## src/rtl/pipelined_add_sub.sv

```systemverilog
// rtl/pipelined_add_sub.sv - pipelined two's-complement adder/subtractor with valid/ready flow control
module pipelined_add_sub #(
   parameter int WIDTH  = 8,
   parameter int STAGES = 2
) (
   input  logic             clk,
   input  logic             rst,
   input  logic             in_valid,
   output logic             in_ready,
   input  logic [WIDTH-1:0] a,
   input  logic [WIDTH-1:0] b,
   input  logic             sub,
   output logic             out_valid,
   input  logic             out_ready,
   output logic [WIDTH-1:0] sum,
   output logic             cout,
   output logic             overflow
);

   // Each stage resolves one CHUNK-bit slice of the operation.
   localparam int CHUNK = WIDTH / STAGES;
   localparam int LAST  = STAGES - 1;

   // Per-stage registers. acc_q[k] holds result slices 0..k in its low bits
   // and the not-yet-added slices of A in its high bits, so the finished
   // slices travel down the pipe alongside the pending operand slices.
   // beff_q[k] carries the inverted-or-not B for the slices still to be added.
   logic [WIDTH-1:0] acc_q  [STAGES];
   logic [WIDTH-1:0] beff_q [STAGES];
   logic             cry_q  [STAGES];
   logic             vld_q  [STAGES];
   logic             ovf_q;

   // Next-state values for every stage.
   logic [WIDTH-1:0] acc_d  [STAGES];
   logic [WIDTH-1:0] beff_d [STAGES];
   logic             cry_d  [STAGES];
   logic             vld_d  [STAGES];
   logic             ovf_d;

   // Working values for the slice adder of the stage being evaluated.
   logic [WIDTH-1:0] src_acc;
   logic [WIDTH-1:0] src_beff;
   logic             src_cin;
   logic             src_vld;
   logic [CHUNK:0]   slice_sum;

   logic             stall;

   // The whole pipe freezes only when a real result is waiting on the consumer;
   // a bubble at the output never blocks the stages behind it.
   assign stall     = vld_q[LAST] && !out_ready;
   assign in_ready  = !stall;

   assign out_valid = vld_q[LAST];
   assign sum       = acc_q[LAST];
   assign cout      = cry_q[LAST];
   assign overflow  = ovf_q;

   // Slice adders: stage k adds slice k of A and effective B plus the carry
   // handed down from stage k-1 (stage 0 takes the operands straight from
   // the input port, with sub as its carry-in to finish the negation of B).
   always_comb begin
      src_acc   = '0;
      src_beff  = '0;
      src_cin   = 1'b0;
      src_vld   = 1'b0;
      slice_sum = '0;
      ovf_d     = 1'b0;
      for (int k = 0; k < STAGES; k++) begin
         if (k == 0) begin
            src_acc  = a;
            src_beff = b ^ {WIDTH{sub}};
            src_cin  = sub;
            src_vld  = in_valid;
         end else begin
            src_acc  = acc_q[(k > 0) ? k - 1 : 0];
            src_beff = beff_q[(k > 0) ? k - 1 : 0];
            src_cin  = cry_q[(k > 0) ? k - 1 : 0];
            src_vld  = vld_q[(k > 0) ? k - 1 : 0];
         end

         slice_sum = {1'b0, src_acc[k*CHUNK +: CHUNK]}
                   + {1'b0, src_beff[k*CHUNK +: CHUNK]}
                   + {{CHUNK{1'b0}}, src_cin};

         acc_d[k]                    = src_acc;
         acc_d[k][k*CHUNK +: CHUNK]  = slice_sum[CHUNK-1:0];
         beff_d[k]                   = src_beff;
         cry_d[k]                    = slice_sum[CHUNK];
         vld_d[k]                    = src_vld;

         // Only the last stage sees the MSB. The carry into the MSB is
         // recovered as a ^ b ^ sum at that bit, then compared to carry-out.
         if (k == LAST) begin
            ovf_d = src_acc[WIDTH-1] ^ src_beff[WIDTH-1]
                  ^ slice_sum[CHUNK-1] ^ slice_sum[CHUNK];
         end
      end
   end

   // Stage registers: cleared at once on reset, held together on stall,
   // otherwise all stages (bubbles included) advance one slot.
   always_ff @(posedge clk or posedge rst) begin
      if (rst) begin
         for (int k = 0; k < STAGES; k++) begin
            acc_q[k]  <= '0;
            beff_q[k] <= '0;
            cry_q[k]  <= 1'b0;
            vld_q[k]  <= 1'b0;
         end
         ovf_q <= 1'b0;
      end else if (!stall) begin
         for (int k = 0; k < STAGES; k++) begin
            acc_q[k]  <= acc_d[k];
            beff_q[k] <= beff_d[k];
            cry_q[k]  <= cry_d[k];
            vld_q[k]  <= vld_d[k];
         end
         ovf_q <= ovf_d;
      end
   end

endmodule
```

## config.mk

```make
export PLATFORM = ihp-sg13g2
export DESIGN_NAME = pipelined_add_sub
export DESIGN_NICKNAME = d
export VERILOG_FILES = /design/src/rtl/pipelined_add_sub.sv
export SDC_FILE = /design/constraint.sdc
export NUM_CORES = 1
export LEC_CHECK = 0
export BUFFER_PORTS_ARGS = -buffer_cell sg13g2_buf_2
export CORE_MARGIN = 25
export CORE_UTILIZATION = 38
export DETAILED_ROUTE_END_ITERATION = 16
export PLACE_DENSITY = 0.69
export SLEW_MARGIN = 20
export SYNTH_ARGS = -nofsm -noshare
export SYNTH_HDL_FRONTEND = slang
export SYNTH_SLANG_ARGS = --single-unit
```

## constraint.sdc

```tcl
create_clock -name clk -period 2.1 [get_ports clk]
set_input_delay 0.21 -clock clk [delete_from_list [all_inputs] [get_ports clk]]
set_output_delay 0.21 -clock clk [all_outputs]
set_load 0.005 [all_outputs]
```

==> results of run 1 <==
sequential cells by signal, indices dropped and copies added (netlist names):
name,cells
cout,1
src_cin,1
src_vld,1
sum,8
src_beff,4
overflow,1
src_acc,8
out_valid,1
synthesized netlist by cell type (3+ instances only):
master and number:
nand4_1 5, nand2b_1 6, xor2_1 7, a21oi_1 7
dfrbpq_1 25, o21ai_1 13, inv_1 5, a21o_1 4
xnor2_1 13, mux2_1 10, nor2_1 8, nand2_1 19
or2_1 3, nor2b_1 5, buf_4 3, nor3_1 3
nand3_1 6, or2_2 3
worst min path at each step:
stage	start	endpoint	slack [ns]	cells past startpoint
2_1_floorplan	src_acc[0]$_DFFE_PP0N_	src_acc[0]$_DFFE_PP0N_	0.26	2
3_3_place_gp	src_vld$_DFFE_PP0N_	out_valid$_DFFE_PP0N_	0.27	1
3_5_place_dp	sum[5]$_DFFE_PP0N_	sum[5]$_DFFE_PP0N_	0.27	2
4_1_cts	a[4]	src_acc[4]$_DFFE_PP0N_	0.19	2
5_1_grt	a[7]	src_acc[7]$_DFFE_PP0N_	0.19	2
6_report	a[4]	src_acc[4]$_DFFE_PP0N_	0.20	2
layer usage:
metal   part of all wire (%)  up-vias  GRT usage (%)
Metal4                 0.086        0              0
Metal2                    55      494           8.98
Metal5                     0        -              0
Metal1                     -      656              -
Metal3                    45        4           5.96
worst register-to-register path: cells and delay by family (launching register included):
| family | cells | stage delay, ns |
|---|---|---|
| flops | 1 | 0.20 |
| compound gates | 1 | 0.04 |
| buf+inv | 3 | 0.50 |
| simple gates | 2 | 0.33 |
cells by family after synthesis:
kind of cell              count (synthesis)
and+or+nand+nor                          63
AOI/OAI and AO/OA                        28
DFF                                      25
xor gates and xnor gates                 20
buffers and inverters                    14
muxes                                    10
cell type report:
type / instances / share of cell area [%]
multi-input combinational: 121 / 42.7
clock inverter: 3 / 0.535
sequential: 25 / 40.2
clock buffer: 5 / 2.38
timing repair buffer: 47 / 13.1
inverter: 6 / 1.13
stage by stage:
stage	hold WS [ns]	instances	worst slack (ns)
floorplan	0.262	160	1.16
global placement	0.270	199	0.805
detailed placement	0.274	199	0.782
CTS	0.191	207	0.676
global route	0.188	207	0.581
finish	0.196	207	0.696
power by group:
group	switching, mW	total, mW	internal [mW]
logic	0.124	0.276	0.152
registers	0.0464	0.832	0.786
clock network	0.108	0.201	0.0924
==> impl_metrics.py, run 1 <==
metrics = {
    "cts": {
        "cts_hold_buf": 0,
        "clkSlewWorstSetupHoldPaths_ns": 0.05,
        "ctsHtreeMaxLevel": 2,
        "cts_root_buf": "buf_4",
        "ctsLongestPathBuffers": 2,
        "cts_buffers": 5,
        "clkLatencyLatePin_ns": 0.20,
        "cts_tree": "built",
        "cts-resized-gates": 0,
        "cts_sinks": 25,
        "cts_setup_buffers": 0,
    },
    "sta": {
        "fmax_mhz": 712,
        "rsz0062_at_grt": "no",
        "hold_viol": 0,
        "drv_slew": 0,
        "timing.final.crit_period_ns": 1.40,
        "drv_fanout": 0,
        "fin_crit_sh_pct": 66.9,
        "worst_pin_slew_ns": 0.256,
        "relSlewSlack_pct": 89.8,
        "fin_skew_ns": 0.00246,
        "setup_viol": 0,
        "finalSetupTns_ns": 0,
    },
    "die": {
        "io_pins": 33,
        "rows": 21,
        "well_tap_count": 0,
        "die_w_um": 134,
        "design.core.area_mm2": 0.00659,
        "initial_core_util_pct": 40.4,
        "dieArea_mm2": 0.0179,
        "dieHeight_um": 134,
    },
    "finish": {
        "layout.area.seq_mm2": 0.00122,
        "multi_input_area_mm2": 0.00130,
        "layout_common_cells": "buf_2, dfrbpq_1, nand2_1",
        "fillers": 407,
        "drive_gt1_share_pct": 19.8,
        "post-route-util_pct": 46.3,
        "stdcell_area_mm2": 0.00305,
        "final_nets": 227,
        "final_common_cell": "buf_2",
        "diodes": 0,
        "area_delta_synth_final_pct": 14.6,
    },
    "yosys": {
        "yosys.area_share.xor_xnor_pct": 10.9,
        "synth.area.top_cells": "dfrbpq_1, xnor2_1, mux2_1",
        "ys_seq_area_share_pct": 46.0,
        "yosysTopAreaCell": "dfrbpq_1",
        "synthSimpleGateAreaFrac_pct": 20.6,
        "synth_compound_area_share_pct": 10.6,
        "synth_nets": 181,
        "syn_avg_cell_area_um2": 16.6,
        "synthCells": 160,
        "syn_area_mm2": 0.00266,
        "yosysUniqueCellTypes": 28,
        "yosys_warnings": 1,
        "muxShareOfSynthArea_pct": 6.82,
        "synth_top_area_share_pct": 46.0,
        "synth_comb_area_leader": "simple AND/OR/NAND/NOR gates",
        "yosys_register_bits": 25,
        "synthFlopType": "dfrbpq_1",
    },
    "setup_path": {
        "path_cells": "nor2b_1 > inv_2 > buf_1 > buf_1 > buf_2",
        "worstSetupPathType": "reg2out",
        "reg2reg_depth": 6,
        "reg2reg_from": "out_valid$_DFFE_PP0N_",
        "timing.critical_path.buf_inv": 4,
        "crit_path_start_kind": "flop",
        "startpoint": "out_valid$_DFFE_PP0N_",
        "critical_path_required_ns": 1.89,
        "worst_path_most_repeated_cell": "buf_1",
        "max_stage_delay_ns": 0.26,
        "worstPathMaxFanout": 6,
        "worst-path-stages": 5,
        "critPathCaptureType": "output pin",
        "reg2reg_slack_ns": 0.92,
        "cp.arrival_ns": 1.19,
        "slowest_stage": "nor2b_1",
        "endpoint": "in_ready",
        "critPathTopFamily": "buffers and inverters",
        "r2r_end": "src_beff[4]$_DFFE_PP0N_",
    },
    "drt": {
        "ant_nets": 0,
        "firstDrtPassIters": 4,
        "drc": 0,
        "route.metal4.wl_um": 4,
        "drt-initial-drc-count": 33,
        "vias": 1154,
        "wl_per_cell_um": 22.6,
        "routed_wl_um": 4670,
        "drt-metal2-wl_um": 2560,
        "via_per_inst": 5.57,
        "wl_metal3_um": 2110,
    },
    "global_route": {
        "grt_pass1_wl_um": 7260,
        "track_usage_pct": 3.65,
        "antenna_found_initial": 0,
        "globalRouteOverflowTotal": 0,
        "grt_max_degree": 9,
        "grt_pass1_vias": 1187,
    },
    "power": {
        "power.density_mw_per_mm2": 429,
        "finalPower_mw": 1.31,
        "leakage_nw": 235,
        "vdd_drop_max_mv": 2.02,
    },
    "place": {
        "gp_congestion": 0.507,
        "dp_hpwl_um": 3770,
        "numPortBuffers": 32,
        "postPlaceCellArea_mm2": 0.00296,
    },
    "min_path": {
        "hold_class": "in2reg",
    },
    "flow_run": {
        "cap_violations": 0,
    },
    "run_status": {
        "status": "complete, no violations",
    },
}
No activity file was read; power rests on OpenSTA's default activity.
==> run 2, diff against run 1 <==
Settings changed: ABC_AREA from default to 1, PLACE_DENSITY 0.69 to 0.73.
Clock period 2.1 ns to 1.1 ns, I/O delays scaled along.
==> run 2 against run 1 <==
Combinational power grew 71%; critical path depth unchanged; power increased by 83%; non-clock buffer count fell by 5; design area shrank 11%; die area decreased by 8.0%; register-to-register slack got worse by 0.75 ns; first-iteration DRC count shrank 6.1%; routed wire length fell by 15%; area after synthesis is 13% lower; global-route usage grew 0.13 points; critical endpoint unchanged; largest cell class is now registers.
==> impl_metrics.py, run 2 <==
metrics = {
    "run_status": {
        "status": "complete, no violations",
    },
    "die": {
        "die_w_um": 128,
        "dieHeight_um": 128,
        "well_tap_count": 0,
        "dieArea_mm2": 0.0164,
        "design.core.area_mm2": 0.00588,
        "io_pins": 33,
        "rows": 20,
        "initial_core_util_pct": 39.6,
    },
    "power": {
        "power_switching_mw": 0.489,
        "clkPwrFrac_pct": 15.4,
        "leakage_nw": 213,
        "switching_share_pct": 20.4,
        "p_int_mw": 1.91,
        "power.density_mw_per_mm2": 886,
        "vdd_drop_max_mv": 6.13,
        "seq_power_share_pct": 64.9,
        "power_frac_comb_pct": 19.7,
    },
    "sta": {
        "finalWorstSetupSlack_ns": 0.128,
        "relSlewSlack_pct": 93.8,
        "fmax_mhz": 1030,
        "fin_crit_sh_pct": 88.4,
        "rsz0062_at_grt": "no",
        "fin_skew_ns": 0.00204,
        "timing.final.crit_period_ns": 0.972,
        "worst_pin_slew_ns": 0.156,
        "drv_slew": 0,
        "finalSetupTns_ns": 0,
        "hold_viol": 0,
        "drv_fanout": 0,
        "setup_viol": 0,
    },
    "drt": {
        "wl_per_cell_um": 21.9,
        "routed_wl_um": 3960,
        "ant_nets": 0,
        "firstDrtPassIters": 4,
        "vias": 921,
        "drc": 0,
        "via_per_inst": 5.09,
        "drt-initial-drc-count": 31,
    },
    "place": {
        "gp_congestion": 0.490,
        "dp_slack_ns": 0.141,
        "dp_hpwl_um": 3220,
        "place_inst": 173,
        "numPortBuffers": 32,
        "postPlaceCellArea_mm2": 0.00261,
    },
    "yosys": {
        "synth_top_area_share_pct": 52.7,
        "yosysUniqueCellTypes": 22,
        "synth_common_cells": "nand2_1, dfrbpq_1, xnor2_1, nor2_1, inv_1",
        "synthFlopType": "dfrbpq_1",
        "yosys_register_bits": 25,
        "syn_area_mm2": 0.00233,
        "synthCells": 136,
        "synth_nets": 157,
        "yosysTopAreaCell": "dfrbpq_1",
        "synth.area.top_cells": "dfrbpq_1, nand2_1, xnor2_1",
        "syn_avg_cell_area_um2": 17.1,
        "yosysMostFrequentCell": "nand2_1",
        "ys_seq_area_share_pct": 52.7,
        "yosys_warnings": 1,
    },
    "finish": {
        "layout_common_cells": "buf_2, nand2_1, dfrbpq_1",
        "final_common_cell": "buf_2",
        "final_nets": 201,
        "diodes": 0,
        "final_cells": 181,
        "multi_input_area_um2": 942,
        "layout.area.seq_mm2": 0.00122,
        "stdcell_area_mm2": 0.00271,
        "area_delta_synth_final_pct": 16.3,
        "fillers": 359,
        "drive_gt1_share_pct": 24.9,
    },
    "min_path": {
        "hold_class": "in2reg",
    },
    "cts": {
        "cts_sinks": 25,
        "cts_buffers": 5,
        "clkLatencyLatePin_ns": 0.20,
        "ctsHtreeMaxLevel": 2,
        "cts_tree": "built",
        "cts_root_buf": "buf_4",
        "clkSlewWorstSetupHoldPaths_ns": 0.05,
        "ctsLongestPathBuffers": 2,
    },
    "global_route": {
        "grt_pass1_wl_um": 6420,
        "track_usage_pct": 3.78,
        "antenna_found_initial": 0,
        "grt_max_degree": 9,
        "grt_pass1_vias": 1024,
        "globalRouteOverflowTotal": 0,
    },
    "setup_path": {
        "critPathCaptureType": "output pin",
        "cp.arrival_ns": 0.86,
        "crit_path_start_kind": "flop",
        "worstSetupPathType": "reg2out",
        "critical_path_required_ns": 0.99,
        "worstPathMaxFanout": 8,
    },
    "flow_run": {
        "cap_violations": 0,
    },
}
## run 2: cell families after synthesis
kind of cell	synth area share, %
AND/OR/NAND/NOR	19.0
flip-flops	52.7
AO/OA/AOI/OAI	7.41
buffers and inverters	6.86
XOR/XNOR	9.36
multiplexers	4.68
## run 2: stage by stage
step	total power, mW	hold WS (ns)	utilization (%)
floorplan	1.86	0.218	-
CTS	2.42	0.0813	46.0
global placement	2.04	0.280	44.5
finish	2.40	0.0882	46.0
global route	2.53	0.0810	46.0
detailed placement	2.06	0.284	44.5
## run 2: critical path: stages (launching register included)
cell,delay [ns]
dfrbpq_1,0.19
nor2b_1,0.14
buf_8,0.11
inv_4,0.04
buf_2,0.10
buf_2,0.09
## run 2: power groups by stage
stage | clock [mW] | combinational (mW) | sequential, mW
finish | 0.368 | 0.473 | 1.56
detailed placement | 0 | 0.482 | 1.57
global placement | 0 | 0.477 | 1.57
CTS | 0.382 | 0.483 | 1.56
global route | 0.419 | 0.537 | 1.58
floorplan | 0 | 0.296 | 1.56
## run 2: what timing repair did
| item | 4_1_cts | 5_1_grt |
|---|---|---|
| hold buffers | 0 | 0 |
| endpoints found under the setup margin | 0 | 1 |
| setup buffers | 0 | 0 |
| gates resized for setup | 0 | 1 |
## run 2: per-layer routing
metal   GRT usage [%]  vias to the layer above  wire length, µm  share of wire [%]
Metal5              0                        -                0                  0
Metal4              0                        0               25               0.63
Metal2           10.4                      376             2390                 60
Metal1              -                      543                -                  -
Metal3           5.34                        2             1550                 39
## run 2: final cells by class
cell class	count	area share (%)
Clock buffer	5	2.68
Clock inverter	3	0.604
Inverter	11	2.41
Multi-Input combinational cell	95	34.8
Sequential cell	25	45.3
Timing Repair Buffer	42	14.2
## run 2: final timing paths
check | startpoint | endpoint | slack, ns | cells after the start
hold / removal | in_valid | src_vld$_DFFE_PP0N_ | 0.09 | 3
setup / recovery | out_valid$_DFFE_PP0N_ | in_ready | 0.13 | 5
max in group asynchronous | rst | overflow$_DFFE_PP0N_ | 0.65 | 3
setup reg to reg | src_acc[4]$_DFFE_PP0N_ | sum[7]$_DFFE_PP0N_ | 0.17 | 9
min in group asynchronous | rst | sum[0]$_DFFE_PP0N_ | 0.23 | 2
hold reg to reg | sum[7]$_DFFE_PP0N_ | sum[7]$_DFFE_PP0N_ | 0.29 | 2
==> run 3, diff against run 2 <==
Settings changed: PLACE_DENSITY 0.73 to 0.7.
Clock period 1.1 ns to 1.19 ns, I/O delays scaled along.
==> run 3 against run 2 <==
Clock skew grew 0.0018 ns; critical path type unchanged; via count grew 2.9%; global-route usage shrank 0.088 points.
==> impl_metrics.py, run 3 (synthesis results as in run 2) <==
metrics = {
    "run_status": {
        "status": "complete, no violations",
    },
    "sta": {
        "rsz0062_at_grt": "no",
        "finalSetupTns_ns": 0,
        "fin_skew_ns": 0.00388,
        "worst_pin_slew_ns": 0.223,
        "fmax_mhz": 979,
        "drv_fanout": 0,
        "hold_viol": 0,
        "setup_viol": 0,
        "timing.final.crit_period_ns": 1.02,
        "relSlewSlack_pct": 91.1,
        "fin_crit_sh_pct": 85.8,
        "drv_slew": 0,
    },
    "die": {
        "io_pins": 33,
        "rows": 20,
        "dieHeight_um": 128,
        "well_tap_count": 0,
        "die_w_um": 128,
        "design.core.area_mm2": 0.00588,
        "dieArea_mm2": 0.0164,
        "initial_core_util_pct": 39.6,
    },
    "place": {
        "dp_hpwl_um": 3290,
        "gp_congestion": 0.504,
        "numPortBuffers": 32,
        "postPlaceCellArea_mm2": 0.00260,
    },
    "setup_path": {
        "critical_path_required_ns": 1.07,
        "crit_path_start_kind": "flop",
        "worstSetupPathType": "reg2out",
        "cp.arrival_ns": 0.90,
        "worstPathMaxFanout": 7,
        "critPathCaptureType": "output pin",
    },
    "cts": {
        "cts_setup_buffers": 0,
        "cts_buffers": 5,
        "cts_hold_buf": 0,
        "cts_tree": "built",
        "clkLatencyLatePin_ns": 0.19,
        "cts-resized-gates": 0,
        "ctsLongestPathBuffers": 2,
        "clkSlewWorstSetupHoldPaths_ns": 0.04,
        "cts_sinks": 25,
        "cts_root_buf": "buf_4",
        "ctsHtreeMaxLevel": 2,
    },
    "drt": {
        "ant_nets": 0,
        "vias": 948,
        "via_per_inst": 5.21,
        "drt-initial-drc-count": 31,
        "routed_wl_um": 3890,
        "firstDrtPassIters": 2,
        "drc": 0,
        "wl_per_cell_um": 21.4,
    },
    "flow_run": {
        "cap_violations": 0,
    },
    "finish": {
        "final_common_cell": "buf_2",
        "final_nets": 202,
        "stdcell_area_mm2": 0.00269,
        "area_delta_synth_final_pct": 15.7,
        "diodes": 0,
        "fillers": 374,
        "drive_gt1_share_pct": 22.5,
        "layout_common_cells": "buf_2, nand2_1, dfrbpq_1",
    },
    "power": {
        "power.density_mw_per_mm2": 818,
        "vdd_drop_max_mv": 3.08,
        "leakage_nw": 210,
    },
    "global_route": {
        "grt_pass1_wl_um": 6570,
        "top_usage_layer": "Metal2",
        "use_metal3_pct": 5.43,
        "grt_max_degree": 9,
        "grt_pass1_vias": 1073,
        "metal4_usage_pct": 0,
        "metal2_usage_pct": 9.88,
        "antenna_found_initial": 0,
        "globalRouteOverflowTotal": 0,
        "track_usage_pct": 3.70,
    },
    "min_path": {
        "hold_class": "in2reg",
    },
}
==> run 3: cell count changes in the layout (fill, tap and decap cells not counted) <==
cell   delta
buf_2     -3
buf_1     +5
buf_8     -1
==> run 3: path summary, 6_finish.rpt <==
kind	cells after the start	to	slack, ns	from
worst max-delay path	4	in_ready	0.17	out_valid$_DFFE_PP0N_
worst min-delay path	3	src_vld$_DFFE_PP0N_	0.11	in_valid
worst max register to register	5	cout$_DFFE_PP0N_	0.21	out_valid$_DFFE_PP0N_
worst min register to register	2	out_valid$_DFFE_PP0N_	0.29	src_vld$_DFFE_PP0N_
max in group asynchronous	3	sum[5]$_DFFE_PP0N_	0.64	rst
min in group asynchronous	2	src_beff[4]$_DFFE_PP0N_	0.29	rst
==> run 3: stage by stage <==
| step | cells | total power, mW | setup WS, ns | utilization, % | hold slack [ns] |
|---|---|---|---|---|---|
| after global placement | 174 | 1.88 | 0.227 | 44.3 | 0.277 |
| final | 182 | 2.20 | 0.169 | 45.8 | 0.107 |
| after detailed placement | 174 | 1.90 | 0.217 | 44.3 | 0.279 |
| after floorplan | 136 | 1.72 | 0.321 | - | 0.227 |
| after CTS | 182 | 2.23 | 0.139 | 45.8 | 0.0993 |
| after global routing | 182 | 2.33 | 0.0705 | 45.8 | 0.0992 |
==> run 3: layout make-up <==
class	instances	area [µm²]	area share (%)
clock buffers	5	72.6	2.70
clock inverters	3	16.3	0.607
inverters	11	65.3	2.43
multi-input cells	95	942	35.0
flip-flops and latches	25	1220	45.5
repair buffers	43	370	13.8
==> run 3: worst max-delay path, stage by stage (launching register included) <==
cell,delay [ns]
dfrbpq_1,0.19
nor2b_1,0.23
inv_4,0.07
buf_1,0.13
buf_2,0.10
==> run 3: routing by layer <==
| layer | wire, µm | up-vias |
|---|---|---|
| Metal1 | - | 546 |
| Metal3 | 1570 | 4 |
| Metal4 | 31 | 0 |
| Metal2 | 2290 | 398 |
| Metal5 | 0 | - |
==> run 3: report_power, final <==
group	switching (mW)	internal, mW
Combinational	0.210	0.221
Clock	0.171	0.163
Sequential	0.0632	1.37
